===== src/rtl/mem_port_arbiter.sv =====
// rtl/mem_port_arbiter.sv - shares one variable-latency memory port between fetch and data access
module mem_port_arbiter #(
  parameter int AW      = 64,
  parameter int TIMEOUT = 255
) (
  input  logic          clk,
  input  logic          rst_n,
  input  logic          if_req,
  input  logic [AW-1:0] if_addr,
  output logic [31:0]   if_rdata,
  input  logic          dm_req,
  input  logic          dm_we,
  input  logic [7:0]    dm_strb,
  input  logic [AW-1:0] dm_addr,
  input  logic [63:0]   dm_wdata,
  output logic [63:0]   dm_rdata,
  output logic          mem_req,
  output logic          mem_we,
  output logic [7:0]    mem_strb,
  output logic [AW-1:0] mem_addr,
  output logic [63:0]   mem_wdata,
  input  logic [63:0]   mem_rdata,
  input  logic          mem_ack,
  output logic          waiting,
  output logic          mem_err
);

  typedef enum logic [1:0] {
    IDLE   = 2'd0,
    D_BUSY = 2'd1,
    I_BUSY = 2'd2
  } state_e;

  localparam logic [7:0] TO_LIMIT = 8'(TIMEOUT);

  state_e        state_q, state_d;
  logic          mem_req_q, mem_req_d;
  logic          mem_we_q, mem_we_d;
  logic [7:0]    mem_strb_q, mem_strb_d;
  logic [AW-1:0] mem_addr_q, mem_addr_d;
  logic [63:0]   mem_wdata_q, mem_wdata_d;
  logic [31:0]   if_rdata_q, if_rdata_d;
  logic [63:0]   dm_rdata_q, dm_rdata_d;
  logic          dm_srv_q, dm_srv_d;
  logic          if_srv_q, if_srv_d;
  logic [7:0]    cnt_q, cnt_d;
  logic          err_q, err_d;

  logic          dm_pend;
  logic          if_pend;
  logic [7:0]    cnt_inc;

  // A port is pending until it has been served in the current pipeline cycle
  assign dm_pend = dm_req & ~dm_srv_q;
  assign if_pend = if_req & ~if_srv_q;
  assign waiting = dm_pend | if_pend;

  // Saturating busy-cycle counter so a stuck memory cannot wrap it back below the limit
  assign cnt_inc = (cnt_q == 8'hFF) ? cnt_q : cnt_q + 8'd1;

  assign mem_req   = mem_req_q;
  assign mem_we    = mem_we_q;
  assign mem_strb  = mem_strb_q;
  assign mem_addr  = mem_addr_q;
  assign mem_wdata = mem_wdata_q;
  assign if_rdata  = if_rdata_q;
  assign dm_rdata  = dm_rdata_q;
  assign mem_err   = err_q;

  // Next-state: issue selection (data first), completion capture and timeout detection
  always_comb begin
    state_d     = state_q;
    mem_req_d   = mem_req_q;
    mem_we_d    = mem_we_q;
    mem_strb_d  = mem_strb_q;
    mem_addr_d  = mem_addr_q;
    mem_wdata_d = mem_wdata_q;
    if_rdata_d  = if_rdata_q;
    dm_rdata_d  = dm_rdata_q;
    dm_srv_d    = dm_srv_q;
    if_srv_d    = if_srv_q;
    cnt_d       = cnt_q;
    err_d       = err_q;

    // Pipeline advances this cycle, so next cycle's requests are fresh
    if (!waiting) begin
      dm_srv_d = 1'b0;
      if_srv_d = 1'b0;
    end

    unique case (state_q)
      IDLE: begin
        if (dm_pend) begin
          state_d     = D_BUSY;
          mem_req_d   = 1'b1;
          mem_we_d    = dm_we;
          mem_strb_d  = dm_we ? dm_strb : 8'hFF;
          mem_addr_d  = dm_addr;
          mem_wdata_d = dm_wdata;
          cnt_d       = 8'd0;
        end else if (if_pend) begin
          state_d     = I_BUSY;
          mem_req_d   = 1'b1;
          mem_we_d    = 1'b0;
          mem_strb_d  = 8'hFF;
          mem_addr_d  = if_addr;
          cnt_d       = 8'd0;
        end
      end
      D_BUSY, I_BUSY: begin
        if (mem_ack) begin
          state_d   = IDLE;
          mem_req_d = 1'b0;
          mem_we_d  = 1'b0;
          if (state_q == D_BUSY) begin
            dm_srv_d = 1'b1;
            if (!mem_we_q) begin
              dm_rdata_d = mem_rdata;
            end
          end else begin
            // Latched fetch address picks the 32-bit half of the 64-bit beat
            if_srv_d   = 1'b1;
            if_rdata_d = mem_addr_q[2] ? mem_rdata[63:32] : mem_rdata[31:0];
          end
        end else begin
          cnt_d = cnt_inc;
          if (cnt_inc == TO_LIMIT) begin
            err_d = 1'b1;
          end
        end
      end
      default: begin
        state_d = IDLE;
      end
    endcase
  end

  // State and registered outputs; reset abandons any in-flight access
  always_ff @(posedge clk or negedge rst_n) begin
    if (!rst_n) begin
      state_q     <= IDLE;
      mem_req_q   <= 1'b0;
      mem_we_q    <= 1'b0;
      mem_strb_q  <= 8'h00;
      mem_addr_q  <= '0;
      mem_wdata_q <= 64'h0;
      if_rdata_q  <= 32'h0;
      dm_rdata_q  <= 64'h0;
      dm_srv_q    <= 1'b0;
      if_srv_q    <= 1'b0;
      cnt_q       <= 8'd0;
      err_q       <= 1'b0;
    end else begin
      state_q     <= state_d;
      mem_req_q   <= mem_req_d;
      mem_we_q    <= mem_we_d;
      mem_strb_q  <= mem_strb_d;
      mem_addr_q  <= mem_addr_d;
      mem_wdata_q <= mem_wdata_d;
      if_rdata_q  <= if_rdata_d;
      dm_rdata_q  <= dm_rdata_d;
      dm_srv_q    <= dm_srv_d;
      if_srv_q    <= if_srv_d;
      cnt_q       <= cnt_d;
      err_q       <= err_d;
    end
  end

endmodule


===== config.mk =====
export PLATFORM = ihp-sg13g2
export DESIGN_NAME = mem_port_arbiter
export DESIGN_NICKNAME = d
export VERILOG_FILES = /design/src/rtl/mem_port_arbiter.sv
export SDC_FILE = /design/constraint.sdc
export NUM_CORES = 1
export LEC_CHECK = 0
export BUFFER_PORTS_ARGS = -buffer_cell sg13g2_buf_2
export CAP_MARGIN = 20
export CELL_PAD_IN_SITES_DETAIL_PLACEMENT = 1
export CELL_PAD_IN_SITES_GLOBAL_PLACEMENT = 1
export CORE_MARGIN = 35
export CORE_UTILIZATION = 36
export CTS_BUF_LIST = sg13g2_buf_16
export CTS_CLUSTER_SIZE = 5
export DETAILED_ROUTE_END_ITERATION = 10
export HOLD_SLACK_MARGIN = 0.1
export PLACE_DENSITY = 0.9
export SKIP_LAST_GASP = 1
export SLEW_MARGIN = 20
export SYNTH_ARGS = -nofsm -noshare
export SYNTH_HDL_FRONTEND = slang
export SYNTH_SLANG_ARGS = --single-unit
export TNS_END_PERCENT = 50

===== constraint.sdc =====
create_clock -name clk -period 0.95 [get_ports clk]
set_input_delay 0.19 -clock clk [delete_from_list [all_inputs] [get_ports clk]]
set_output_delay 0.19 -clock clk [all_outputs]
set_load 0.05 [all_outputs]

After elaboration in Yosys (flattened, before gate mapping)

Cells that the tools add are included.

Eq/ne operators: 7
Bitwise operators: 8
Add/sub/neg operators: 1
Mux-type cells: 30
Reduce and logical (&&, ||, !) cells: 12
Shift operators: 0
Div/mod/pow operators: 0
$mul: 0
Magnitude comparators: 0

Operators by type and width:

| operator                                      | count |
|---|---|
| 2-to-1 mux 64 bit                             | 2 |
| 2-to-1 mux 8 bit                              | 7 |
| 2-to-1 mux 32 bit                             | 1 |
| == test 8 bit, second input constant          | 2 |
| one-hot mux 8 bit (2 select lines)            | 1 |
| 2-to-1 mux 1 bit                              | 13 |
| AND reduction 3 bit                           | 4 |
| adder 8 x 1 -> 8 bit, second input constant   | 1 |
| 2-to-1 mux 2 bit                              | 3 |
| AND reduction 2 bit                           | 3 |
| inverter 1 bit                                | 5 |
| inequality test 2 bit, second input constant  | 2 |
| one-hot mux 1 bit (2 select lines)            | 2 |
| one-hot mux 2 bit (2 select lines)            | 1 |
| AND reduction 4 bit                           | 1 |
| nonzero test 2 bit                            | 2 |
| inequality test 3 bit, second input constant  | 1 |
| AND 1 bit                                     | 2 |
| == test 2 x 1 -> 1 bit, second input constant | 1 |
| == test 2 bit, second input constant          | 1 |
| logical NOT 2 bit                             | 1 |
| OR reduction 2 bit                            | 1 |
| OR 1 bit                                      | 1 |

Flip-flop bits (word level): 247
Output and inout port bits: 236
Bits in read-only memories: 0
Bits in writable memories: 0
Word-level logic and storage cells: 70
Memories kept: 0
Latch bits: 0
Input bits: 270

Depth between registers and ports, before layout

Gate-level depths: netlist (run 1).

Depth in word-level cells: 7
Depth in mapped cells: 8
Mapped depth without buffers: 4

Worst setup path after synthesis (run 1)

OpenSTA, ideal clock, no wires.

Path kind: input port to flip-flop
Start: input dm_req
End: register cnt_q[4]
Buffers on the path: 2
Required time: 0.805 ns
Path slack: -0.082 ns
Cell stages on the path: 6
Setup time: 0.145 ns
Arrival time: 0.887 ns
Cells stage by stage: nor2b_1 > buf_4 > buf_4 > nor2_1 > inv_1 > a221oi_1

Longest elaborated chain between the ends: 3
Elaborated cells between the ends (all ways): 5
Classes of those cells: eq/ne (1); mux (2); bitwise (1); reduce/logical (1)

RTL lines:

| item                                                                                | line | RTL |
|---|---|---|
| start: declaration                                                                  | 11   | `input logic dm_req,` |
| AND 1 bit (*)                                                                       | 54   | `assign dm_pend = dm_req & ~dm_srv_q;` |
| inequality test 3 bit (no line) or 2-to-1 mux 8 bit (tied branches)                 | n/a  |  |
| AND reduction 3 bit (no line) or one-hot mux 8 bit (2 select lines) (tied branches) | n/a  |  |
| end signal: assignment                                                              | 164  | `cnt_q <= cnt_d;` |
| end: declaration                                                                    | 46   | `logic [7:0] cnt_q, cnt_d;` |

Every way passes the cells marked *; elsewhere a longest branch is shown, timed or not.
A chain may end at the register's enable or synchronous reset.

Worst setup path after layout (run 1)

Start: register dm_srv_q
End: output waiting

Longest elaborated chain between the ends: 3

RTL lines:

| item                     | line | RTL |
|---|---|---|
| start: declaration       | 44   | `logic dm_srv_q, dm_srv_d;` |
| start signal: assignment | 162  | `dm_srv_q <= dm_srv_d;` |
| inverter 1 bit           | 54   |  |
| AND 1 bit                | 54   |  |
| OR 1 bit                 | 56   | `assign waiting = dm_pend \| if_pend;` |
| end: declaration         | 24   | `output logic waiting,` |

Every way passes these cells.

==> metrics.md, run 1 <==
| Metric | Value |
|---|---|
| Clock Skew | 0.00867 ns |
| Fin. max-slew vios | 0 |
| Hold Crit Depth | 2 |
| Row cnt | 60 |
| Core ar. | roughly 53000 sq um |
| Clk slew on worst S/H paths | 0.02 ns |
| Synth top area cells | dfrbpq_1 (62%), mux2_1 (24%), a21oi_1 (2.2%) |
| Fin Setup TNS | -21.98 ns |
| Remaining DRCs | 0 |
| Die span in y | between 300 and 400 um |
| Critical-path cell list | nor2b_2, buf_2, buf_8, buf_8, nor2_2, inv_2, buf_8 |
| CTS Root Cell | buf_16 |
| Layout fillers | around 3100 |
| Register area share after synthesis | around 62% |
| Slowest stage delay, CP | approximately 0.19 ns |
| Worst skew pair latency | around 0.27 ns |
| Period utilization | 121% |
| CP most frequent cell | buf_8 |
| Share of cells above drive strength 1 | around 47% |
| Tap cell count | 0 |
| Wirelength per Cell | between 50 and 60 um |
| Max VDD drop | 20200 uV |
| Ys Warns | 1 |
| Starting DRT DRC Count | 760 |
| Post-Route WL | 80600 um |
| Maxcap violations | 0 |
| Final Hold Viols | 0 |
| Outcome | complete, but fails checks |
| CP max stage cell | dfrbpq_2 |
| Design area | ~31000 sq um |
| First-pass GRT wire length | about 110000 um |
| Fmax | roughly 870 MHz |
| RD Place Congestion | 0.647 |
| Starting Density | 37.1% |
| HPWL after DPL | approximately 57000 um |
| Final setup viols | approximately 210 |
| Vias/cell | approximately 6.4 |
| H-tree level count | 3 |
| Max-fanout violation count | 0 |
| R2R Path End | mem_addr[51]$_DFFE_PN0P_ |
| Critical Path Start Type | flip-flop |
| CP Data Required Time | ~0.76 ns |
| Commonest non-fill, non-tap cell in the layout | buf_2 |
| CTS tree | built |
| Final min period | between 1 and 1.5 ns |
| Most frequent cells in the layout | buf_2 (544), mux2_1 (256), dfrbpq_1 (243) |
| Hold path endpoint | mem_wdata[5]$_DFFE_PN0P_ |
| Reg2Reg Setup Slack | -0.19 ns |
| Syn avg cell area | 25.1 sq um |
| Tot GR Track Use | between 10% and 20% |
| Setup ws final | -0.196 ns |
| Mapped Nets | approximately 1100 |
| Die span in x | 303 um |
| Reg2reg start | dm_srv_q$_DFF_PN0_ |
| Initial antenna violation count | 0 |
| Cell area after synthesis | roughly 20000 sq um |
| Top-area cell type share of the netlist area | between 60% and 70% |
| CP max FO | 3 |
| Vias in the first global route | between 10000 and 15000 |
| Ant diodes | 0 |
| Synth cell types | 27 |
| Min-delay src | dm_wdata[5] |
| Slew @ Worst Pin | between 0.2 and 0.25 ns |
| #FFs+latches synth | 247 |
| Setup CP Type | reg2out |
| CP arrival | 0.96 ns |
| IO Port Bufs | between 500 and 600 |
| Synth area leader | dfrbpq_1 |
| Tightest Hold Check Type | in2reg |
| Cell Pwr Density | 2050 nW/um^2 |
| Largest net degree at the start of global routing | 9 |
| Clk sinks | around 250 |
| RSZ-0062 raised after global routing | true |
| TritonCTS Buffers | a little under 60 |
| Final cell count without fillers | around 1600 |
| Static leakage | approximately 1600 nW |
| Antenna viol nets, final | 0 |
| DP Worst Slack | -0.326 ns |
| Vias | 9908 |
| Total grt overflow | 0 |
| Worst reg-to-reg path cell count | 8 |
| CP endpoint kind | primary output |
| DP Area | about 25000 sq um |
| Dpl cells | approximately 1400 |
| Failing checks | negative setup slack |
| Synth-to-Final Area Change | 56.6% |
| Total power | roughly 63 mW |
| Die ar. | slightly above 90000 sq um |
| Mapped Cells | roughly 800 |
| Slew HR | between 90% and 100% |
| Io pins | between 500 and 600 |
| Final Net Count | around 1800 |
| Number of iterations in the first detailed-routing pass | 5 |
| CTS max path bufs | 3 |
==> metal layers <==
| layer | share of wire [%] | routed length, um | vias to the layer above | global-route usage (%) |
|---|---|---|---|---|
| Metal2 | 55 | 44500 | 5111 | 27.1 |
| Metal3 | 42 | 33600 | 297 | 16.0 |
| Metal4 | 3.0 | 2380 | 2 | 0.272 |
| Metal5 | 0.040 | 32 | - | 0 |
| Metal1 | - | - | 4498 | - |
==> cell type report <==
class	count	area [sq um]	share of cell area, %
multi-input combinational	468	6660	21.7
sequential	247	12100	39.4
clock inverter	1	10.9	0.0355
clock buffer	65	2950	9.60
timing repair buffer	757	8900	29.0
inverter	15	83.5	0.272
==> sequential cells by signal (all words and copies together), names as in the netlist <==
register	count
cnt_q	8
dm_rdata	64
dm_srv_q	1
if_rdata	32
if_srv_q	1
mem_addr	64
mem_err	1
mem_req	1
mem_strb	8
mem_wdata	64
mem_we	1
state_q	2
==> how the worst max path moves through the flow <==
stage	depth (start not counted)	to	slack (ns)	startpoint
final	7	waiting	-0.20	dm_srv_q$_DFF_PN0_
after global routing	9	mem_wdata[62]$_DFFE_PN0P_	-0.27	dm_srv_q$_DFF_PN0_
after CTS	7	waiting	-0.19	dm_srv_q$_DFF_PN0_
after detailed placement	9	mem_wdata[45]$_DFFE_PN0P_	-0.33	dm_req
after global placement	9	mem_wdata[45]$_DFFE_PN0P_	-0.28	dm_req
after floorplan	7	cnt_q[5]$_DFFE_PN0P_	-0.02	dm_req
==> cell usage after synthesis <==
master      n
nor4_1      1
nand2b_1    5
buf_4      14
mux2_1    256
inv_1      15
or2_1       1
xor2_1      1
a21oi_1    47
nand2_1    42
nand4_1     1
nor2_1      4
nor2b_1    38
a22oi_1     1
buf_2      12
xnor2_1     1
buf_8      10
dfrbpq_1  247
buf_1       9
nor3_1     12
and2_1      4
nand2_2     1
a221oi_1    4
a21o_1      3
buf_16      6
nand3_1     4
nor2_2      2
o21ai_1    40
==> metrics by stage <==
step                util [%]  hold slack, ns
floorplan                  -           0.266
global placement        48.0           0.271
detailed placement      48.1           0.278
CTS                     56.8           0.100
global route            58.0           0.101
finish                  58.0           0.124
==> kinds of logic after synthesis <==
group,share of synthesized area (%)
multiplexers,23.7
flip-flops,61.7
XOR/XNOR,0.148
AO/OA/AOI/OAI,4.57
AND/OR/NAND/NOR,4.94
buffers and inverters,4.93
==> power breakdown <==
group          internal (mW)  switching, mW
Clock                   9.92           4.11
Sequential              20.9           2.16
Combinational           10.6           15.3
==> repair_timing <==
item,in CTS,in global routing
hold endpoints to repair,47,4
setup buffers,24,15
pin swaps,6,7
setup endpoints to repair,219,241
resized for setup,77,64
hold buffers,47,4
==> critical path, delay by kind of cell, from the launching register on <==
kind | cells | cell delay [ns]
buffers and inverters | 5 | 0.38
DFF | 1 | 0.19
and+or+nand+nor | 2 | 0.11
Power figures use the tool's default switching activity.
==> run 2: changes to the inputs <==
Settings changed: BUFFER_PORTS_ARGS -buffer_cell sg13g2_buf_2 to unset, CORE_UTILIZATION 36 to 45, DONT_BUFFER_PORTS set to 1, MAX_ROUTING_LAYER set to Metal4, PLACE_DENSITY 0.9 to 0.89, SETUP_SLACK_MARGIN set to 0.05.
==> run 2 against run 1 <==
Net effect:
- critical path depth increased by 2
- count of clock-buffer cells in the layout unchanged
- fmax decreased by 9.5%
- the run still ends with negative setup slack unresolved
- cell count decreased by 21%
- core utilization increased by 11 points
- global-route usage increased by 5.7 points
==> metrics.md, run 2 (synthesized netlist as in run 1, its figures left out) <==
| Metric | Value |
|---|---|
| Starting Density | a little under half |
| CP max stage cell | dfrbpq_2 |
| CP Data Required Time | 1.08 ns |
| Outcome | complete, but fails checks |
| Max VDD drop | ~14000 uV |
| Die span in x | ~280 um |
| CP arrival | roughly 1.4 ns |
| HPWL after DPL | between 40000 and 50000 um |
| Tightest Hold Check Type | in2async |
| CTS max path bufs | 3 |
| Critical-path cell list | nor2b_2, buf_8, buf_16, o21ai_1, buf_2, buf_16, buf_16, nor3_1, a21oi_1 |
| Crit path max-delay family | buffers and inverters |
| Vias/cell | between 7 and 8 |
| Worst skew pair latency | between 0.2 and 0.3 ns |
| RSZ-0062 raised after global routing | true |
| DP Area | between 20000 and 25000 sq um |
| Core ar. | 42500 sq um |
| Period utilization | 133% |
| CTS Root Cell | buf_16 |
| Initial antenna violation count | 0 |
| Tot GR Track Use | approximately 16% |
| Static leakage | around 1100 nW |
| IO Port Bufs | 0 |
| Number of iterations in the first detailed-routing pass | 4 |
| Clock Skew | a little under 0.006 ns |
| Total power | between 60 and 70 mW |
| Final Hold Viols | 0 |
| Share of cells above drive strength 1 | between 20% and 30% |
| Remaining DRCs | 0 |
| Vias | approximately 9100 |
| Clk sinks | about 250 |
| Wirelength per Cell | approximately 64 um |
| Final min period | between 1 and 1.5 ns |
| Clk slew on worst S/H paths | 0.02 ns |
| Largest net degree at the start of global routing | about 250 |
| Metal4 WL | 3210 um |
| Critical Path Start Type | flip-flop |
| Final setup viols | approximately 240 |
| Ant diodes | 0 |
| Most frequent cells in the layout | mux2_1 (252), dfrbpq_1 (243), dlygate4sd3_1 (139) |
| Synth-to-Final Area Change | 49.2% |
| Vias in the first global route | 9110 |
| H-tree level count | 3 |
| Final Net Count | around 1500 |
| CTS tree | built |
| Die ar. | about 78000 sq um |
| Maxcap violations | 0 |
| Top Usage Layer GRT | Metal2 |
| Starting DRT DRC Count | about 700 |
| Antenna viol nets, final | 0 |
| Fmax | around 800 MHz |
| Total grt overflow | 0 |
| Tap cell count | 0 |
| Cell Pwr Density | around 2100 nW/um^2 |
| Worst Path Buf+Inv | 5 |
| Fin. max-slew vios | 0 |
| CP max FO | 8 |
| WL Metal3 | ~34000 um |
| Metal4 usage | 0.678% |
| Io pins | roughly 500 |
| GR Layer Usage Metal3 | roughly 19% |
| Slew HR | 86.8% |
| Row cnt | 54 |
| Slew @ Worst Pin | approximately 0.33 ns |
| Post-Route WL | approximately 79000 um |
| Setup CP Type | reg2reg |
| Failing checks | negative setup slack |
| Max-fanout violation count | 0 |
| RD Place Congestion | approximately 0.83 |
| First-pass GRT wire length | about 100000 um |
| CP endpoint kind | flip-flop |
| Setup ws final | -0.316 ns |
| Slowest stage delay, CP | between 0.15 and 0.2 ns |
| TritonCTS Buffers | slightly below 60 |
| Design area | approximately 29000 sq um |
| Grt Metal2 use | just under 30% |
| Metal2 wire length | just over 40000 um |
| Commonest non-fill, non-tap cell in the layout | mux2_1 |
| CP most frequent cell | buf_16 |
| Die span in y | about 280 um |
run 2: cell count changes in the layout (fill, tap and decap cells not counted), moves of 4 or more:
cell           delta
buf_2           -468
buf_1            +49
buf_16           +35
dlygate4sd3_1    +88
mux2_1            -4
nand2_1          -12
nand2_2          +12
buf_4            -12
buf_8            -21
mux2_2            +4
run 2: area by class of cell:
type | instances | area [sq um]
inverter | 15 | 85.3
timing repair buffer | 428 | 7370
multi-input combinational | 468 | 6740
clock buffer | 65 | 2950
fill | 2037 | 13300
clock inverter | 1 | 10.9
sequential | 247 | 12100
run 2: report_power, final:
part	total, mW	switching [mW]	internal, mW
combinational	20.1	10.0	10.1
clock	14.1	4.17	9.92
sequential	28.4	7.48	20.9
run 2: per-stage QoR:
stage	instances	setup slack [ns]	hold WS, ns	TNS, ns	util [%]
after global routing	1224	-0.317	0.113	-46.48	68.8
final	1224	-0.316	0.0628	-34.36	68.8
after CTS	1198	-0.212	0.101	-19.17	65.3
after global placement	959	-0.338	0.272	-31.17	50.6
after floorplan	781	-0.0243	0.266	-1.35	-
after detailed placement	960	-0.412	0.277	-40.28	50.6
run 2: per-layer routing:
metal | vias to the layer above | part of all wire (%)
Metal1 | 3846 | -
Metal2 | 4883 | 53
Metal3 | 348 | 43
Metal4 | 0 | 4.1
Metal5 | - | 0
run 2: what timing repair did:
action	in CTS	in global routing
pin swaps	18	28
resized for setup	82	117
gates cloned	0	0
hold buffers	139	0
hold endpoints to repair	155	0
endpoints found under the setup margin	274	306
setup buffers	33	29
run 2: final timing paths:
kind | start | end | cells after the start | slack (ns)
setup / recovery | dm_srv_q$_DFF_PN0_ | mem_strb[7]$_DFFE_PN0P_ | 9 | -0.32
hold / removal | rst_n | mem_addr[36]$_DFFE_PN0P_ | 0 | 0.06
setup reg to reg | dm_srv_q$_DFF_PN0_ | mem_strb[7]$_DFFE_PN0P_ | 9 | -0.32
hold reg to reg | if_rdata[26]$_DFFE_PN0P_ | if_rdata[26]$_DFFE_PN0P_ | 2 | 0.28
max in group asynchronous | rst_n | mem_wdata[48]$_DFFE_PN0P_ | 0 | 0.66
min in group clk | mem_ack | cnt_q[5]$_DFFE_PN0P_ | 2 | 0.12
==> run 3: changes to the inputs <==
Settings changed: CORE_UTILIZATION 45 to 35, PLACE_DENSITY 0.89 to 0.74.
==> run 3 against run 2 <==
Net effect:
- the flow still finishes with violations (negative setup slack)
- die area is 21% higher
- non-clock buffer count is 21 lower
- setup slack better by 0.073 ns
- routed wire length is 14% lower
- sequential power is 2% lower
- total power is 4.6% lower
- global-route usage is 4.2 points lower
- clock skew is 0.0060 ns higher
- highest routed layer unchanged
==> metrics.md, run 3 (synthesized netlist as in run 1, its figures left out) <==
| Metric | Value |
|---|---|
| Outcome | complete, but fails checks |
| Failing checks | negative setup slack |
| Antenna viol nets, final | 0 |
| Static leakage | approximately 1900 nW |
| Critical Path Start Type | flip-flop |
| Tot GR Track Use | ~12% |
| Period utilization | 126% |
| Fmax | between 800 and 900 MHz |
| Io pins | between 500 and 600 |
| Final Net Count | between 1000 and 1500 |
| Die ar. | between 90000 and 100000 sq um |
| RD Place Congestion | roughly 0.81 |
| Worst reg-to-reg path cell count | 9 |
| Final Hold Viols | 0 |
| Vias in the first global route | roughly 9000 |
| Fin. max-slew vios | 0 |
| CTS max path bufs | 3 |
| Largest net degree at the start of global routing | 248 |
| Commonest non-fill, non-tap cell in the layout | mux2_1 |
| Layout fillers | approximately 3100 |
| CP endpoint kind | flip-flop |
| Clock Skew | around 0.012 ns |
| Clk slew on worst S/H paths | approximately 0.020 ns |
| Core ar. | 54600 sq um |
| CTS tree | built |
| Final cell count without fillers | ~1200 |
| First-pass GRT wire length | ~89000 um |
| CTS Root Cell | buf_16 |
| Total grt overflow | 0 |
| Maxcap violations | 0 |
| RSZ-0062 raised after global routing | true |
| Tap cell count | 0 |
| Vias/cell | roughly 6.7 |
| TritonCTS Buffers | 59 |
| Setup ws final | -0.244 ns |
| Setup CP Type | reg2reg |
| Max-fanout violation count | 0 |
| Initial antenna violation count | 1 |
| Most frequent cells in the layout | mux2_1 (256), dfrbpq_1 (243), dlygate4sd3_1 (141) |
| Final setup viols | 206 |
| Critical Path Source | dm_srv_q$_DFF_PN0_ |
| HPWL after DPL | about 46000 um |
| Slew HR | between 70% and 80% |
| Number of iterations in the first detailed-routing pass | 4 |
| CP Data Required Time | 1.09 ns |
| Starting DRT DRC Count | 515 |
| Die span in x | slightly above 300 um |
| Wirelength per Cell | approximately 56 um |
| CP max FO | 8 |
| DP Area | 21600 sq um |
| Remaining DRCs | 0 |
| Worst skew pair latency | between 0.2 and 0.3 ns |
| Starting Density | between 30% and 40% |
| R2R Path End | mem_addr[38]$_DFFE_PN0P_ |
| Max VDD drop | between 20000 and 30000 uV |
| Die span in y | between 300 and 400 um |
| Slew @ Worst Pin | about 0.63 ns |
| CP arrival | around 1.3 ns |
| Ant diodes | 0 |
| Tightest Hold Check Type | in2async |
| Cell Pwr Density | 2120 nW/um^2 |
| Row cnt | a little over 60 |
| Fin Setup TNS | -27.99 ns |
| Clk sinks | between 200 and 250 |
| Synth-to-Final Area Change | 43.8% |
| Reg2Reg Setup Slack | -0.24 ns |
| Dpl cells | roughly 960 |
| H-tree level count | 3 |
| Reg2reg start | dm_srv_q$_DFF_PN0_ |
| Final min period | ~1.2 ns |
| Vias | around 8000 |
| Share of cells above drive strength 1 | between 20% and 30% |
| Post-Route WL | about 68000 um |
| IO Port Bufs | 0 |
| Total power | ~60 mW |
| Design area | 28200 sq um |
## run 3: changes by cell type in the layout (fill, tap and decap cells not counted), sizes merged
cell	previous run	this run
buf	354	331
dlygate4sd3	139	141
## run 3: metal layers
layer,vias to the layer above,wire [um],track usage (%)
Metal1,3805,-,-
Metal2,4139,36700,21.6
Metal3,81,30000,14.1
Metal4,0,998,0
Metal5,-,0,-
## run 3: worst max path at each step
stage	to	slack, ns	cells past startpoint
floorplan	cnt_q[5]$_DFFE_PN0P_	-0.02	7
global placement	mem_addr[8]$_DFFE_PN0P_	-0.30	7
detailed placement	cnt_q[5]$_DFFE_PN0P_	-0.36	8
CTS	cnt_q[5]$_DFFE_PN0P_	-0.22	8
global route	mem_wdata[29]$_DFFE_PN0P_	-0.32	10
finish	mem_addr[38]$_DFFE_PN0P_	-0.24	9
## run 3: through the flow
stage	utilization (%)	setup slack (ns)	hold slack, ns
6_report	51.7	-0.244	0.0512
5_1_grt	51.7	-0.321	0.0965
4_1_cts	50.1	-0.216	0.101
3_5_place_dp	39.5	-0.358	0.279
3_3_place_gp	39.5	-0.300	0.273
2_1_floorplan	-	-0.0243	0.266
## run 3: repair_timing
action / CTS / global route
setup buffers: 17 / 27
setup endpoints to repair: 270 / 287
hold buffers: 139 / 2
resized for setup: 48 / 55
hold endpoints to repair: 164 / 2
cloned: 0 / 0
pin swaps: 4 / 13
## run 3: power breakdown
group | total [mW] | internal (mW) | switching (mW)
logic | 17.9 | 8.90 | 8.98
clock network | 14.0 | 9.92 | 4.09
registers | 27.8 | 20.9 | 6.91
total | 59.7 | 39.7 | 20.0
## run 3: cell type report
cell class / count / area [sq um] / area share [%]
inverter: 15 / 83.5 / 0.296
clock buffer: 65 / 2950 / 10.5
clock inverter: 1 / 10.9 / 0.0386
sequential: 247 / 12100 / 42.9
timing repair buffer: 407 / 6400 / 22.7
multi-input combinational: 468 / 6660 / 23.6
## run 3: critical path, stage by stage, from the launching register on
cell      delay (ns)
dfrbpq_2        0.18
nor2b_2         0.04
buf_8           0.09
buf_16          0.07
o21ai_1         0.15
buf_8           0.14
buf_1           0.09
buf_8           0.08
buf_8           0.08
mux2_1          0.15
